--- src/rtl/uart_imem_loader.sv ---
// uart_imem_loader
//
// Bridges a UART byte receiver and a small CPU core. While Load is high, every good
// received byte is written to consecutive instruction-memory addresses starting at 0.
// The core is held (Cpu_run=0) until the load window closes. It is then released
// through a one-cycle COMMIT state.
//
// Frame errors and overflow (more than DEPTH bytes) drop the byte. They also set a sticky
// Load_err. Load_err stays set until the next load starts or reset is applied.
//
// Optional feature (macro LOADER_ZERO_FILL_EN):
//   When defined, a FILL state clears the unused memory locations Byte_count..DEPTH-1
//   to 0x00 before the core is released. Release latency is then 2 + (DEPTH - Byte_count)
//   cycles after Load falls.
//   When undefined, the core is released 2 cycles after Load falls. Unused locations
//   keep their previous contents.
//
// Ports
//   Clk        in   system clock, rising edge
//   Reset      in   synchronous active-low reset
//   Load       in   level, 1 = program-load window open
//   Rx_data    in   received byte, qualified by Rx_valid
//   Rx_valid   in   one-cycle pulse per received byte
//   Rx_fe      in   frame error for the byte qualified by Rx_valid
//   Imem_we    out  instruction-memory write strobe (registered)
//   Imem_addr  out  write address (registered)
//   Imem_wdata out  write data (registered)
//   Byte_count out  good bytes written during the current load, 0..DEPTH
//   Load_err   out  sticky frame-error / overflow flag for the current load
//   Cpu_run    out  1 = core may execute
module uart_imem_loader #(
  parameter int unsigned ADDR_W = 4,
  parameter int unsigned DATA_W = 8
) (
  input  logic              Clk,
  input  logic              Reset,
  input  logic              Load,
  input  logic [DATA_W-1:0] Rx_data,
  input  logic              Rx_valid,
  input  logic              Rx_fe,
  output logic              Imem_we,
  output logic [ADDR_W-1:0] Imem_addr,
  output logic [DATA_W-1:0] Imem_wdata,
  output logic [ADDR_W:0]   Byte_count,
  output logic              Load_err,
  output logic              Cpu_run
);

  localparam int unsigned   Depth    = 2 ** ADDR_W;
  localparam logic [ADDR_W:0] DepthCnt = (ADDR_W + 1)'(Depth);

`ifdef LOADER_ZERO_FILL_EN
  typedef enum logic [2:0] {StIdle, StLoad, StCommit, StFill, StRun} state_e;
`else
  typedef enum logic [2:0] {StIdle, StLoad, StCommit, StRun} state_e;
`endif

  state_e              state_q, state_d;
  // Write pointer is one bit wider than the address so it can reach DEPTH without wrapping.
  logic [ADDR_W:0]     ptr_q, ptr_d;
  logic [ADDR_W:0]     count_q, count_d;
  logic                err_q, err_d;
  logic                we_q, we_d;
  logic [ADDR_W-1:0]   addr_q, addr_d;
  logic [DATA_W-1:0]   wdata_q, wdata_d;
  logic                run_q, run_d;

  always_comb begin
    state_d = state_q;
    ptr_d   = ptr_q;
    count_d = count_q;
    err_d   = err_q;
    we_d    = 1'b0;
    addr_d  = addr_q;
    wdata_d = wdata_q;

    unique case (state_q)
      StIdle: begin
        if (Load) begin
          state_d = StLoad;
          ptr_d   = '0;
          count_d = '0;
          err_d   = 1'b0;
        end
      end

      StLoad: begin
        // A byte arriving in the same cycle Load drops is still handled here.
        if (Rx_valid) begin
          if (Rx_fe) begin
            err_d = 1'b1;
          end else if (count_q == DepthCnt) begin
            err_d = 1'b1;
          end else begin
            we_d    = 1'b1;
            addr_d  = ptr_q[ADDR_W-1:0];
            wdata_d = Rx_data;
            ptr_d   = ptr_q + 1'b1;
            count_d = count_q + 1'b1;
          end
        end
        if (!Load) begin
          state_d = StCommit;
        end
      end

      StCommit: begin
`ifdef LOADER_ZERO_FILL_EN
        // Issue the first fill write on the edge that enters FILL, so every FILL cycle
        // presents exactly one write and RUN never sees a write strobe.
        if (ptr_q < DepthCnt) begin
          state_d = StFill;
          we_d    = 1'b1;
          addr_d  = ptr_q[ADDR_W-1:0];
          wdata_d = '0;
          ptr_d   = ptr_q + 1'b1;
        end else begin
          state_d = StRun;
        end
`else
        state_d = StRun;
`endif
      end

`ifdef LOADER_ZERO_FILL_EN
      StFill: begin
        if (ptr_q == DepthCnt) begin
          state_d = StRun;
        end else begin
          we_d    = 1'b1;
          addr_d  = ptr_q[ADDR_W-1:0];
          wdata_d = '0;
          ptr_d   = ptr_q + 1'b1;
        end
      end
`endif

      StRun: begin
        // Received bytes are ignored while the core runs.
        if (Load) begin
          state_d = StLoad;
          ptr_d   = '0;
          count_d = '0;
          err_d   = 1'b0;
        end
      end

      default: begin
        state_d = StIdle;
      end
    endcase

    // Cpu_run is registered from the next state so it rises on the RUN entry edge.
    run_d = (state_d == StRun);
  end

  always_ff @(posedge Clk) begin
    if (!Reset) begin
      state_q <= StIdle;
      ptr_q   <= '0;
      count_q <= '0;
      err_q   <= 1'b0;
      we_q    <= 1'b0;
      addr_q  <= '0;
      wdata_q <= '0;
      run_q   <= 1'b0;
    end else begin
      state_q <= state_d;
      ptr_q   <= ptr_d;
      count_q <= count_d;
      err_q   <= err_d;
      we_q    <= we_d;
      addr_q  <= addr_d;
      wdata_q <= wdata_d;
      run_q   <= run_d;
    end
  end

  assign Imem_we    = we_q;
  assign Imem_addr  = addr_q;
  assign Imem_wdata = wdata_q;
  assign Byte_count = count_q;
  assign Load_err   = err_q;
  assign Cpu_run    = run_q;

endmodule

--- config.mk ---
export PLATFORM = asap7
export DESIGN_NAME = uart_imem_loader
export DESIGN_NICKNAME = d
export VERILOG_FILES = /design/src/rtl/uart_imem_loader.sv
export SDC_FILE = /design/constraint.sdc
export NUM_CORES = 1
export LEC_CHECK = 0
export BUFFER_PORTS_ARGS = -buffer_cell BUFx2_ASAP7_75t_R
export CAP_MARGIN = 10
export CORE_ASPECT_RATIO = 0.9
export CORE_UTILIZATION = 40
export CORNER = BC
export DETAILED_ROUTE_END_ITERATION = 12
export PLACE_DENSITY = 0.67
export SYNTH_ARGS = -nofsm -noshare
export SYNTH_HDL_FRONTEND = slang
export SYNTH_SLANG_ARGS = --single-unit
--- constraint.sdc ---
# times in ps, capacitances in fF
create_clock -name Clk -period 425 [get_ports Clk]
set_input_delay 42.5 -clock Clk [delete_from_list [all_inputs] [get_ports Clk]]
set_output_delay 42.5 -clock Clk [all_outputs]
set_load 1 [all_outputs]
After elaboration in Yosys (flattened, before gate mapping) --
Index checks and enable logic that the tools add are counted.
Cells by class: bitwise logic cells 5, muxes and demuxes 18, reductions and logical operators 7, add/sub/neg operators 2, eq/ne operators 10
Operators by type and width (count):
- $mux 5 | 7
- $pmux 5 s2 | 2
- $add 5x1->5 const B | 2
- $eq 3x2->1 const B | 3
- $pmux 3 s3 | 1
- $reduce_and 4->1 | 2
- $mux 3 | 2
- $ne 2x2->1 const B | 3
- $eq 5x5->1 const B | 1
- $mux 1 | 5
- $not 1->1 | 5
- $reduce_and 5->1 | 1
- $reduce_or 4->1 | 1
- $eq 3x1->1 const B | 1
- $logic_not 3->1 | 1
- $ne 3x3->1 const B | 1
- $ne 2x1->1 const B | 1
- $pmux 1 s2 | 1
- $reduce_bool 2->1 | 1
- $reduce_or 2->1 | 1
Storage, ports and cells: bits of input ports 13, register bits 28, logic and storage cells 50, output and inout bits 20

Depth between registers and ports, before layout --
Gate-level depths: netlist (run 1).
depth in word-level cells 5, gate-level depth with buffers 6, depth with buffers taken out 5

Least setup slack after synthesis (run 1) --
No wires, ideal clock.
kind register to register, start register count_q[3], in the netlist Byte_count[3], end register count_q[2], in the netlist Byte_count[2], cell stages (with the launch flop) 6, library setup time 15.4 ps, clock period less this slack 176.6 ps, data required time 409.6 ps, path slack 248.4 ps, arrival time 161.2 ps, buffers on the path 0, cell sequence DFFHQNx1 > AND4x2 > AOI21x1 > AOI21x1 > OR5x1 > OAI21x1
On the way: cells in the longest elaborated chain, start to end 3
RTL lines:
- start: declaration | RTL line 61 | logic [ADDR_W:0] count_q, count_d;
- start signal: assignment | RTL line 170 | count_q <= count_d;
- $eq 5x5->1 | RTL line 92 | end else if (count_q == DepthCnt) begin
- $ne 2x2->1 (no line)
- $reduce_and 5->1 (no line)
Every way passes these cells. A chain may end at the register's enable or synchronous reset.

Worst setup path after layout (run 1) --
start register count_q[0], in the netlist Byte_count[0], end register wdata_q[1], in the netlist Imem_wdata[1]
On the way: cells in the longest elaborated chain, start to end 3
RTL lines:
- $eq 5x5->1 | RTL line 92
- $not 1->1 (no line)
- $reduce_and 4->1 (no line)
- end signal: assignment | RTL line 174 | wdata_q <= wdata_d;
- end: declaration | RTL line 65 | logic [DATA_W-1:0] wdata_q, wdata_d;
Every way passes these cells.

==> results of run 1 <==
==> path summary, 6_finish.rpt <==
path	startpoint	to	cells past startpoint
hold reg to reg	ptr_q[3]	ptr_q[3]	2
hold / removal	Rx_data[2]	Imem_wdata[2]	2
setup reg to reg	Byte_count[0]	Imem_wdata[1]	4
setup / recovery	Byte_count[0]	Imem_wdata[1]	4
==> placed cells by master (no fill, tap or decap) <==
| master | count |
|---|---|
| INVx3 | 1 |
| NAND2x1 | 4 |
| XNOR2x2 | 1 |
| OR3x1 | 3 |
| OA211x2 | 12 |
| AO21x1 | 21 |
| OR5x1 | 1 |
| BUFx2 | 35 |
| AND4x1 | 3 |
| AO32x1 | 4 |
| AND4x2 | 2 |
| OR2x2 | 2 |
| OR2x4 | 1 |
| OA21x2 | 5 |
| INVx1 | 25 |
| DFFHQNx1 | 26 |
| NOR2x1 | 1 |
| AND2x2 | 7 |
| AOI21x1 | 2 |
| OAI21x1 | 1 |
| NOR3x1 | 1 |
| INVx2 | 2 |
| AND3x1 | 11 |
==> through the flow <==
stage	power (W)	setup slack (ps)	util, %	hold slack [ps]
detailed placement	0.000129	210	50.0	50.3
floorplan	0.000123	248	-	47.6
CTS	0.000167	208	50.7	21.6
finish	0.000166	208	50.7	21.8
global route	0.000171	197	50.7	19.9
global placement	0.000129	214	50.0	49.1
==> layout make-up <==
class                           instances  area, um2
Tap cell                               44       1.28
Timing Repair Buffer                   32       2.33
Clock inverter                          1     0.0729
Sequential cell                        26       7.58
Inverter                               27       1.21
Fill cell                             226       20.3
Clock buffer                            3      0.219
Multi-Input combinational cell         82       8.11
==> report_power, final <==
group	switching [W]	leakage, nW	internal (W)
clock	0.0000294	0.179	0.0000112
combinational	0.0000140	8.84	0.0000142
sequential	0.00000168	4.26	0.0000960
total	0.0000451	13.3	0.000121
==> critical path, stage by stage, from the launching register on <==
cell and delay (ps):
DFFHQNx1 54, AND4x2 33, AOI21x1 36, NAND2x1 53, OA211x2 30
==> logic make-up (layout without fill, tap and decap cells) <==
kind of cell    count (synthesis)  count (layout)  share of synthesized area [%]
simple gates                   36              36                           19.3
xor+xnor                        1               1                          0.916
buf+inv                        35              63                           10.4
compound gates                 45              45                           26.1
flops                          26              26                           43.3
==> state kept, by name (all words and copies together), names as in the netlist <==
name        flops
Imem_wdata      8
Byte_count      5
Imem_addr       4
ptr_q           4
state_q         2
Cpu_run         1
Imem_we         1
Load_err        1
==> per-layer routing <==
layer	GRT usage, %	up-vias	part of all wire (%)
M1	-	542	-
M2	11.5	708	40
M3	10.3	61	47
M4	1.71	26	6.6
M5	2.77	0	6.9
M6	0	0	0
M7	0	-	0
==> results.txt, run 1 <==
----------------------------------------------------
[Die]
  Number of rows in the core area ... 22
  Area of the die ... between 70 and 80 um2
  Io pins ... 33
  Vertical extent of the die ... around 8.3 um
  Core area ... 41.1 um2
  Starting Density ... between 40% and 50%
  Width of the chip ... ~9.0 um

[Route]
  # DRC ... 0
  Final antenna-violating net count ... 0
  Number of vias per cell ... 6.22
  DRT iter0 DRCs ... 21
  Wire length on M3 ... approximately 150 um
  Number of detailed-routing iterations run before antenna repair ... 2
  M2 wire length ... 126 um
  Sum of routed wire length over all layers ... ~320 um
  Routed wirelength normalized by instance count ... 1.48 um
  Via total after detailed routing ... 1337
  Routed wire length on M4 ... approximately 21 um

[Yosys]
  Ys Warns ... 1
  Most common cell in the netlist ... DFFHQNx1
  Number of unique standard cell types used by synthesis ... 23
  Number of flip-flops and latches in the synthesized netlist ... 26
  Portion of synthesized cell area occupied by the leading cell type ... roughly 43%
  Post-synth top flop ... DFFHQNx1
  Main area contributors after synthesis ... DFFHQNx1 (43%), AO21x1 (10%), OA211x2 (8.0%), INVx1 (6.2%), AND3x1 (5.5%)
  Leading area contributor after synthesis ... DFFHQNx1
  Share of flip-flops with an asynchronous set or reset ... 0%
  Top cells by count, synth ... DFFHQNx1 (26), INVx1 (25), AO21x1 (21)
  Synthesized area ... around 18 um2
  Mean instance size in the synthesized netlist ... between 0.1 and 0.15 um2
  Number of cells produced by synthesis ... between 100 and 150
  Sequential element share of the synthesized area ... a little over two fifths
  Syn Nets ... 156

[Timing]
  Period minus WS final ... between 200 and 250 ps
  Ratio of final minimum period to clock period ... about half
  Worst slew slack as a fraction of its limit ... 69.7%
  Final hold violations ... 0
  Worst clock skew ... around 3.4 ps
  Max-slew violation count ... 0
  Actual transition at the worst max-transition pin ... between 90 and 100 ps
  RSZ-0062 raised after global routing ... false
  Number of setup violations in the final report ... 0
  Post-route setup TNS ... 0 ps
  Maximum clock frequency ... between 4000 and 5000 MHz

[Power]
  Worst vdd ir ... ~2.2 mV
  Power per cell area ... 8000 mW/mm2
  Leak Pwr ... 13.3 nW

[Global routing]
  Congestion Overflow GR ... 0
  Overall track demand over capacity in global routing ... around 5.4%
  Maximum number of pins on one net before global-route repair ... 31
  Vias in the first global route ... around 1300
  First-pass GRT wire length ... around 510 um

[Clock tree]
  CTS tree ... done
  Post-CTS setup repair buffer count ... 0
  Clk slew on worst S/H paths ... 34 ps
  Post-CTS resize count ... 0
  TritonCTS buffer count ... 3
  Number of H-tree branching levels ... 1
  Hold buffer count at cts ... 0
  Root Driver ... BUFx2
  Clock latency at the later pin of the worst-skew pair ... about 38 ps
  Longest Clk Path Bufs ... 2
  TritonCTS sink count ... 26

[Critical path]
  Sort of element at the start of the critical path ... flip-flop
  Top fanout value on the critical path ... 19
  Reg2reg setup slack ... 208 ps
  Required time of the worst setup path ... 455 ps
  Worst EP arrival ... roughly 250 ps
  Category of the critical setup timing path ... reg -> reg
  Kind of capture point of the worst setup path ... flip-flop

[Placed design]
  GP Congestion ... around 0.5
  HPWL after detailed placement ... between 200 and 250 um
  Post-DP Area ... a little over 20 um2
  Placed instance count ... approximately 210
  Port-buffer cells ... 32

[Min path]
  Type of the worst min-delay path ... in -> reg

[Finish]
  Post-layout net count ... around 190
  Count of non-filler cells in the finished layout ... around 220
  Layout-stage area growth over the synthesis result ... 18.8%
  Fraction of layout cells with a size suffix above 1 ... about two fifths
  Number of antenna cells inserted ... 0
  Final Cell Area ... between 20 and 25 um2

[Run]
  Max-cap violation count ... 0

[Outcome]
  Status ... complete, no violations

----------------------------------------------------
(Power assumes the default switching activity.)
==> inputs of run 2 (changes only) <==
Clock period 425 ps to 225 ps, I/O delays scaled along.
==> run 2 against run 1 <==
Against the previous run:
- clock skew fell by 0.29 ps
- maximum frequency rose by 19%
- power rose by 93%
- final cell count rose by 0.93%
- die area did not move
- via count fell by 1.2%
- clock power rose by 100%
- register-to-register slack got worse by 170 ps
- worst hold slack got worse by 20 ps
- clock-buffer cell count rose by 1
- critical path depth did not move
- sequential power rose by 89%
==> results.txt, run 2 (synthesis results as in run 1) <==
----------------------------------------------------
[Outcome]
  Status ... complete, no violations (unchanged)

[Route]
  DRT iter0 DRCs ... 38 (was 21)
  Number of detailed-routing iterations run before antenna repair ... 3 (was 2)
  Final antenna-violating net count ... 0 (unchanged)
  # DRC ... 0 (unchanged)
  Via total after detailed routing ... 1321 (was 1337)
  Sum of routed wire length over all layers ... 309 um (was 318 um)
  Number of vias per cell ... 6.09 (was 6.22)
  Routed wirelength normalized by instance count ... 1.42 um (was 1.48 um)

[Timing]
  Max-slew violation count ... 0 (unchanged)
  Period minus WS final ... 183 ps (was 217 ps)
  Post-route setup TNS ... 0 ps (unchanged)
  RSZ-0062 raised after global routing ... false (unchanged)
  Worst clock skew ... 3.14 ps (was 3.42 ps)
  Number of setup violations in the final report ... 0 (unchanged)
  Ratio of final minimum period to clock period ... 81.2% (was 51.0%)
  Post-route setup slack ... 42.2 ps (was 208 ps)
  Final hold violations ... 0 (unchanged)
  Post-Route Hold Slack ... 2.20 ps (was 21.8 ps)
  Actual transition at the worst max-transition pin ... 70.0 ps (was 97.1 ps)
  Maximum clock frequency ... 5470 MHz (was 4610 MHz)
  Worst slew slack as a fraction of its limit ... 78.1% (was 69.7%)

[Clock tree]
  Clock latency at the later pin of the worst-skew pair ... 37 ps (was 38 ps)
  Root Driver ... BUFx2 (unchanged)
  Longest Clk Path Bufs ... 2 (unchanged)
  Hold buffer count at cts ... 0 (unchanged)
  CTS tree ... done (unchanged)
  Post-CTS resize count ... 0 (unchanged)
  Number of H-tree branching levels ... 1 (unchanged)
  Post-CTS setup repair buffer count ... 0 (unchanged)
  Clk slew on worst S/H paths ... 32 ps (was 34 ps)
  TritonCTS buffer count ... 3 (unchanged)
  TritonCTS sink count ... 26 (unchanged)

[Critical path]
  Cell chain of the critical path ... AND4x2 > AOI21x1 > NAND2x1 > OA211x2 (unchanged)
  Category of the critical setup timing path ... reg -> reg (unchanged)
  CP Buf/Inv Count ... 0 (unchanged)
  Top fanout value on the critical path ... 12 (was 19)
  Worst EP arrival ... 212 ps (was 247 ps)
  Required time of the worst setup path ... 254 ps (was 455 ps)
  Gate family responsible for the most delay along the worst path ... simple AND/OR/NAND/NOR gates (unchanged)
  Critical path's slowest cell ... DFFHQNx1 (unchanged)
  Kind of capture point of the worst setup path ... flip-flop (unchanged)
  Sort of element at the start of the critical path ... flip-flop (unchanged)
  Largest stage delay on the critical path ... 54 ps (about the same)

[Finish]
  Leading cell type in the layout, fill and taps excluded ... BUFx2 (unchanged)
  Fraction of layout cells with a size suffix above 1 ... 40.5% (was 39.8%)
  Layout Utilization ... 51.2% (was 50.7%)
  Post-layout net count ... 187 (was 185)
  Number of fill cells ... 235 (was 226)
  Leading cell types in the layout, fill and taps excluded ... BUFx2 (35), DFFHQNx1 (26), INVx1 (25) (unchanged)
  Max FFs per register ... 8 (unchanged)
  Layout-stage area growth over the synthesis result ... 20.1% (was 18.8%)
  Number of antenna cells inserted ... 0 (unchanged)

[Die]
  Core area ... 41.1 um2 (unchanged)
  Io pins ... 33 (unchanged)
  Number of rows in the core area ... 22 (unchanged)
  Area of the die ... 74.3 um2 (unchanged)
  Width of the chip ... 8.97 um (unchanged)
  Vertical extent of the die ... 8.28 um (unchanged)
  Starting Density ... 42.7% (unchanged)

[Placed design]
  HPWL after detailed placement ... 235 um (was 236 um)
  Pre-CTS setup slack ... 41.8 ps (was 210 ps)
  GP Congestion ... 0.487 (was 0.492)
  Port-buffer cells ... 32 (unchanged)

[Power]
  Leak Pwr ... 13.5 nW (was 13.3 nW)
  Pwr Total ... 0.000321 W (was 0.000166 W)
  Worst vdd ir ... 3.98 mV (was 2.16 mV)
  Power per cell area ... 15300 mW/mm2 (was 8000 mW/mm2)

[Global routing]
  Vias in the first global route ... 1274 (was 1302)
  Overall track demand over capacity in global routing ... 5.32% (was 5.37%)
  First-pass GRT wire length ... 510 um (was 514 um)
  Congestion Overflow GR ... 0 (unchanged)
  Maximum number of pins on one net before global-route repair ... 31 (unchanged)

[Run]
  Max-cap violation count ... 0 (unchanged)

[Min path]
  Type of the worst min-delay path ... in -> reg (unchanged)

----------------------------------------------------
run 2: cell types whose count changed in the layout (fill, tap and decap cells not counted), sizes merged:
cell,change
BUF,+3
INV,-1
run 2: worst register-to-register path: cells and delay by family, from the launching register on:
kind	cells	stage delay [ps]
AO/OA/AOI/OAI	2	49
AND/OR/NAND/NOR	2	73
flip-flops	1	54
run 2: where the power goes:
part | leakage (nW) | switching, W | internal (W) | total (W)
sequential | 4.26 | 0.00000319 | 0.000181 | 0.000185
combinational | 8.99 | 0.0000266 | 0.0000275 | 0.0000541
clock | 0.217 | 0.0000532 | 0.0000290 | 0.0000822
total | 13.5 | 0.0000829 | 0.000238 | 0.000321
run 2: per-layer routing:
metal	global-route usage [%]	routed length [um]	up-vias
M2	10.5	121	695
M1	-	-	546
M5	2.54	22	0
M4	2.39	19	28
M3	10.6	145	52
M6	0	0	0
M7	0	0	-
run 2: area by class of cell:
class,count,area [um2],area share (%)
Timing Repair Buffer,34,2.51,11.9
Tap cell,44,1.28,6.10
Inverter,27,1.21,5.76
Multi-Input combinational cell,82,8.11,38.6
Clock buffer,4,0.335,1.60
Sequential cell,26,7.58,36.1
run 2: metrics by stage:
stage | instance area, um2 | std cells
2_1_floorplan | 17.5 | 143
3_3_place_gp | 20.7 | 213
3_5_place_dp | 20.7 | 213
4_1_cts | 21.0 | 217
5_1_grt | 21.0 | 217
6_report | 21.0 | 217
run 2: path summary, 6_finish.rpt:
check / startpoint / endpoint / slack, ps / depth (start not counted)
setup / recovery: Byte_count[0] / Imem_wdata[1] / 42 / 4
hold / removal: Rx_data[5] / Imem_wdata[5] / 2 / 2
setup reg to reg: Byte_count[0] / Imem_wdata[1] / 42 / 4
hold reg to reg: ptr_q[3] / ptr_q[3] / 51 / 2
==> inputs of run 3 (changes only) <==
Settings changed: ABC_AREA set to 1, PLACE_DENSITY 0.67 to 0.66.
Clock period 225 ps to 170 ps, I/O delays scaled along.
==> run 3 against run 2 <==
Against the previous run:
- critical path depth up 3
- clock-buffer cell count is 1 lower
- critical path type unchanged
- cell area rose by 17%
- power is 36% higher
- synthesized area increased by 12%
- sequential power increased by 34%
==> results.txt, run 3 <==
----------------------------------------------------
[Timing]
  Number of setup violations in the final report ... 0 (unchanged)
  Actual transition at the worst max-transition pin ... 60.4 ps (was 70.0 ps)
  Worst clock skew ... 3.15 ps (was 3.14 ps)
  Final hold violations ... 0 (unchanged)
  Period minus WS final ... 165 ps (was 183 ps)
  Maximum clock frequency ... 6080 MHz (was 5470 MHz)
  Max-slew violation count ... 0 (unchanged)
  Ratio of final minimum period to clock period ... 96.8% (was 81.2%)
  RSZ-0062 raised after global routing ... true (was false)
  Post-route setup slack ... 5.46 ps (was 42.2 ps)
  Worst slew slack as a fraction of its limit ... 81.1% (was 78.1%)

[Finish]
  Fraction of layout cells with a size suffix above 1 ... 35.6% (was 40.5%)
  Max FFs per register ... 8 (unchanged)
  Number of fill cells ... 256 (was 235)
  Count of non-filler cells in the finished layout ... 253 (was 217)
  Layout-stage area growth over the synthesis result ... 26.0% (was 20.1%)
  Leading cell type in the layout, fill and taps excluded ... BUFx2 (unchanged)
  Leading cell types in the layout, fill and taps excluded ... BUFx2 (45), DFFHQNx1 (26), INVx1 (26) (was BUFx2 (35), DFFHQNx1 (26), INVx1 (25))
  Post-layout net count ... 219 (was 187)
  Number of antenna cells inserted ... 0 (unchanged)

[Clock tree]
  Post-CTS setup repair buffer count ... 0 (unchanged)
  Post-CTS resize count ... 0 (unchanged)
  Clk slew on worst S/H paths ... 34 ps (was 32 ps)
  Longest Clk Path Bufs ... 2 (unchanged)
  CTS tree ... done (unchanged)
  Clock latency at the later pin of the worst-skew pair ... 38 ps (was 37 ps)
  Number of H-tree branching levels ... 1 (unchanged)
  TritonCTS buffer count ... 3 (unchanged)
  TritonCTS sink count ... 26 (unchanged)
  Root Driver ... BUFx2 (unchanged)

[Yosys]
  Area fraction in compound gates after synthesis ... 29.3% (was 26.1%)
  Number of unique standard cell types used by synthesis ... 20 (was 23)
  Synthesized-area fraction occupied by and/or/nand/nor cells ... 21.9% (was 19.3%)
  Main area contributors after synthesis ... DFFHQNx1 (39%), AOI21x1 (14%), OAI21x1 (10%), NOR2x1 (7.1%), INVx1 (5.8%) (was DFFHQNx1 (43%), AO21x1 (10%), OA211x2 (8.0%), INVx1 (6.2%), AND3x1 (5.5%))
  Combinational family with the most area after synthesis ... compound AO/OA/AOI/OAI gates (unchanged)
  Sequential element share of the synthesized area ... 38.7% (was 43.3%)
  Synthesized area ... 19.6 um2 (was 17.5 um2)
  Ys Warns ... 1 (unchanged)
  Number of cells produced by synthesis ... 154 (was 143)
  Portion of synthesized cell area occupied by the leading cell type ... 38.7% (was 43.3%)
  Xor/xnor cell area share of the yosys netlist ... 0% (was 0.916%)
  Syn Nets ... 167 (was 156)
  Share of flip-flops with an asynchronous set or reset ... 0% (unchanged)
  Post-synth top flop ... DFFHQNx1 (unchanged)
  Top cells by count, synth ... DFFHQNx1 (26), INVx1 (26), AOI21x1 (24) (was DFFHQNx1 (26), INVx1 (25), AO21x1 (21))
  Mean instance size in the synthesized netlist ... 0.127 um2 (was 0.122 um2)
  Synthesized-area fraction occupied by adder cells ... 0% (unchanged)
  Leading area contributor after synthesis ... DFFHQNx1 (unchanged)
  Number of flip-flops and latches in the synthesized netlist ... 26 (unchanged)

[Critical path]
  Largest stage delay on the critical path ... 50 ps (was 54 ps)
  Top fanout value on the critical path ... 19 (was 12)
  Worst EP arrival ... 193 ps (was 212 ps)
  Critical path's slowest cell ... DFFHQNx1 (unchanged)
  Sort of element at the start of the critical path ... flip-flop (unchanged)
  Cell chain of the critical path ... NAND2x2 > NOR2x1 > AOI21x1 > NAND2x2 > BUFx6f > OAI21x1 > AOI21x1 (was AND4x2 > AOI21x1 > NAND2x1 > OA211x2)
  Required time of the worst setup path ... 198 ps (was 254 ps)
  Kind of capture point of the worst setup path ... flip-flop (unchanged)
  Category of the critical setup timing path ... reg -> reg (unchanged)

[Power]
  Share of power burned in the clock network ... 23.4% (was 25.6%)
  Worst vdd ir ... 4.09 mV (was 3.98 mV)
  Comb pwr share ... 19.5% (was 16.9%)
  Switching pwr ... 0.000130 W (was 0.0000829 W)
  Power per cell area ... 17600 mW/mm2 (was 15300 mW/mm2)
  Sequential cell fraction of total power ... 57.1% (was 57.5%)
  Internal power component ... 0.000305 W (was 0.000238 W)
  Switching share of power ... 29.9% (was 25.9%)
  Leak Pwr ... 14.4 nW (was 13.5 nW)

[Die]
  Width of the chip ... 9.38 um (was 8.97 um)
  Core area ... 47.6 um2 (was 41.1 um2)
  Starting Density ... 41.1% (was 42.7%)
  Area of the die ... 81.0 um2 (was 74.3 um2)
  Io pins ... 33 (unchanged)
  Vertical extent of the die ... 8.64 um (was 8.28 um)
  Number of rows in the core area ... 24 (was 22)

[Route]
  Number of detailed-routing iterations run before antenna repair ... 2 (was 3)
  # DRC ... 0 (unchanged)
  Sum of routed wire length over all layers ... 335 um (was 309 um)
  Number of vias per cell ... 5.36 (was 6.09)
  Via total after detailed routing ... 1355 (was 1321)
  Final antenna-violating net count ... 0 (unchanged)
  DRT iter0 DRCs ... 15 (was 38)
  Routed wirelength normalized by instance count ... 1.32 um (was 1.42 um)

[Run]
  Max-cap violation count ... 0 (unchanged)

[Placed design]
  GP Congestion ... 0.522 (was 0.487)
  HPWL after detailed placement ... 278 um (was 235 um)
  Port-buffer cells ... 32 (unchanged)
  Placed instance count ... 239 (was 213)
  Pre-CTS setup slack ... 5.41 ps (was 41.8 ps)

[Min path]
  Type of the worst min-delay path ... in -> reg (unchanged)

[Global routing]
  Overall track demand over capacity in global routing ... 5.41% (was 5.32%)
  Maximum number of pins on one net before global-route repair ... 20 (was 31)
  First-pass GRT wire length ... 573 um (was 510 um)
  Congestion Overflow GR ... 0 (unchanged)
  Vias in the first global route ... 1380 (was 1274)

[Outcome]
  Status ... complete, no violations (unchanged)

----------------------------------------------------
[run 3: changes by cell type in the layout (fill, tap and decap cells not counted), moves of 10 or more]
cell     change
NOR2x1      +15
OAI21x1     +16
BUFx2       +10
OA211x2     -12
AOI21x1     +22
AO21x1      -17
[run 3: layer usage]
metal  wire, um  vias up  GRT usage [%]
M7            0        -              0
M6            0        0              0
M5           18        0           2.46
M4           18       25           1.67
M3          165       43           10.7
M2          132      701           11.5
M1            -      586              -
[run 3: final timing paths]
| path | startpoint | to | slack [ps] | cells after the start |
|---|---|---|---|---|
| setup / recovery | Byte_count[1] | Imem_wdata[2] | 5 | 7 |
| setup reg to reg | Byte_count[1] | Imem_wdata[2] | 5 | 7 |
| hold / removal | Rx_data[1] | Imem_wdata[1] | 1 | 4 |
| hold reg to reg | Imem_wdata[0] | Imem_wdata[0] | 37 | 1 |
[run 3: per-stage QoR]
stage / hold slack, ps / setup TNS [ps] / utilization [%] / area (um2) / total power (W)
after global routing: 0.226 / -0.0766 / 51.8 / 24.7 / 0.000448
after global placement: 32.8 / 0 / 49.7 / 23.6 / 0.000336
after CTS: 0.785 / 0 / 51.7 / 24.6 / 0.000437
after floorplan: 19.7 / 0 / - / 19.6 / 0.000313
final: 1.04 / 0 / 51.8 / 24.7 / 0.000435
after detailed placement: 32.9 / 0 / 49.7 / 23.6 / 0.000338
[run 3: area by class of cell]
cell class                 instances  area (um2)  area share [%]
sequential                        26        7.58            30.7
tap                               48        1.40            5.67
timing repair buffer              51        3.97            16.1
clock buffer                       3       0.219           0.887
multi-input combinational         94        10.0            40.7
clock inverter                     1      0.0729           0.296
inverter                          30        1.40            5.67
[run 3: kinds of logic after synthesis]
group / Yosys count
AO/OA/AOI/OAI: 51
flip-flops: 26
buffers and inverters: 34
AND/OR/NAND/NOR: 43
[run 3: power by group through the flow]
stage	combinational, W	clock (W)	sequential (W)
global route	0.0000892	0.000110	0.000249
finish	0.0000848	0.000102	0.000248
floorplan	0.0000560	0	0.000257
detailed placement	0.0000806	0	0.000257
global placement	0.0000795	0	0.000257
CTS	0.0000853	0.000103	0.000248
[run 3: critical path, delay by kind of cell (launching register included)]
| family | cells | cell delay [ps] |
|---|---|---|
| compound gates | 3 | 37 |
| simple gates | 3 | 39 |
| buf+inv | 1 | 24 |
| flops | 1 | 50 |
[run 3: what timing repair did]
item,4_1_cts,5_1_grt
endpoints found under the setup margin,0,2
endpoints found under the hold margin,10,1
hold buffers,9,1
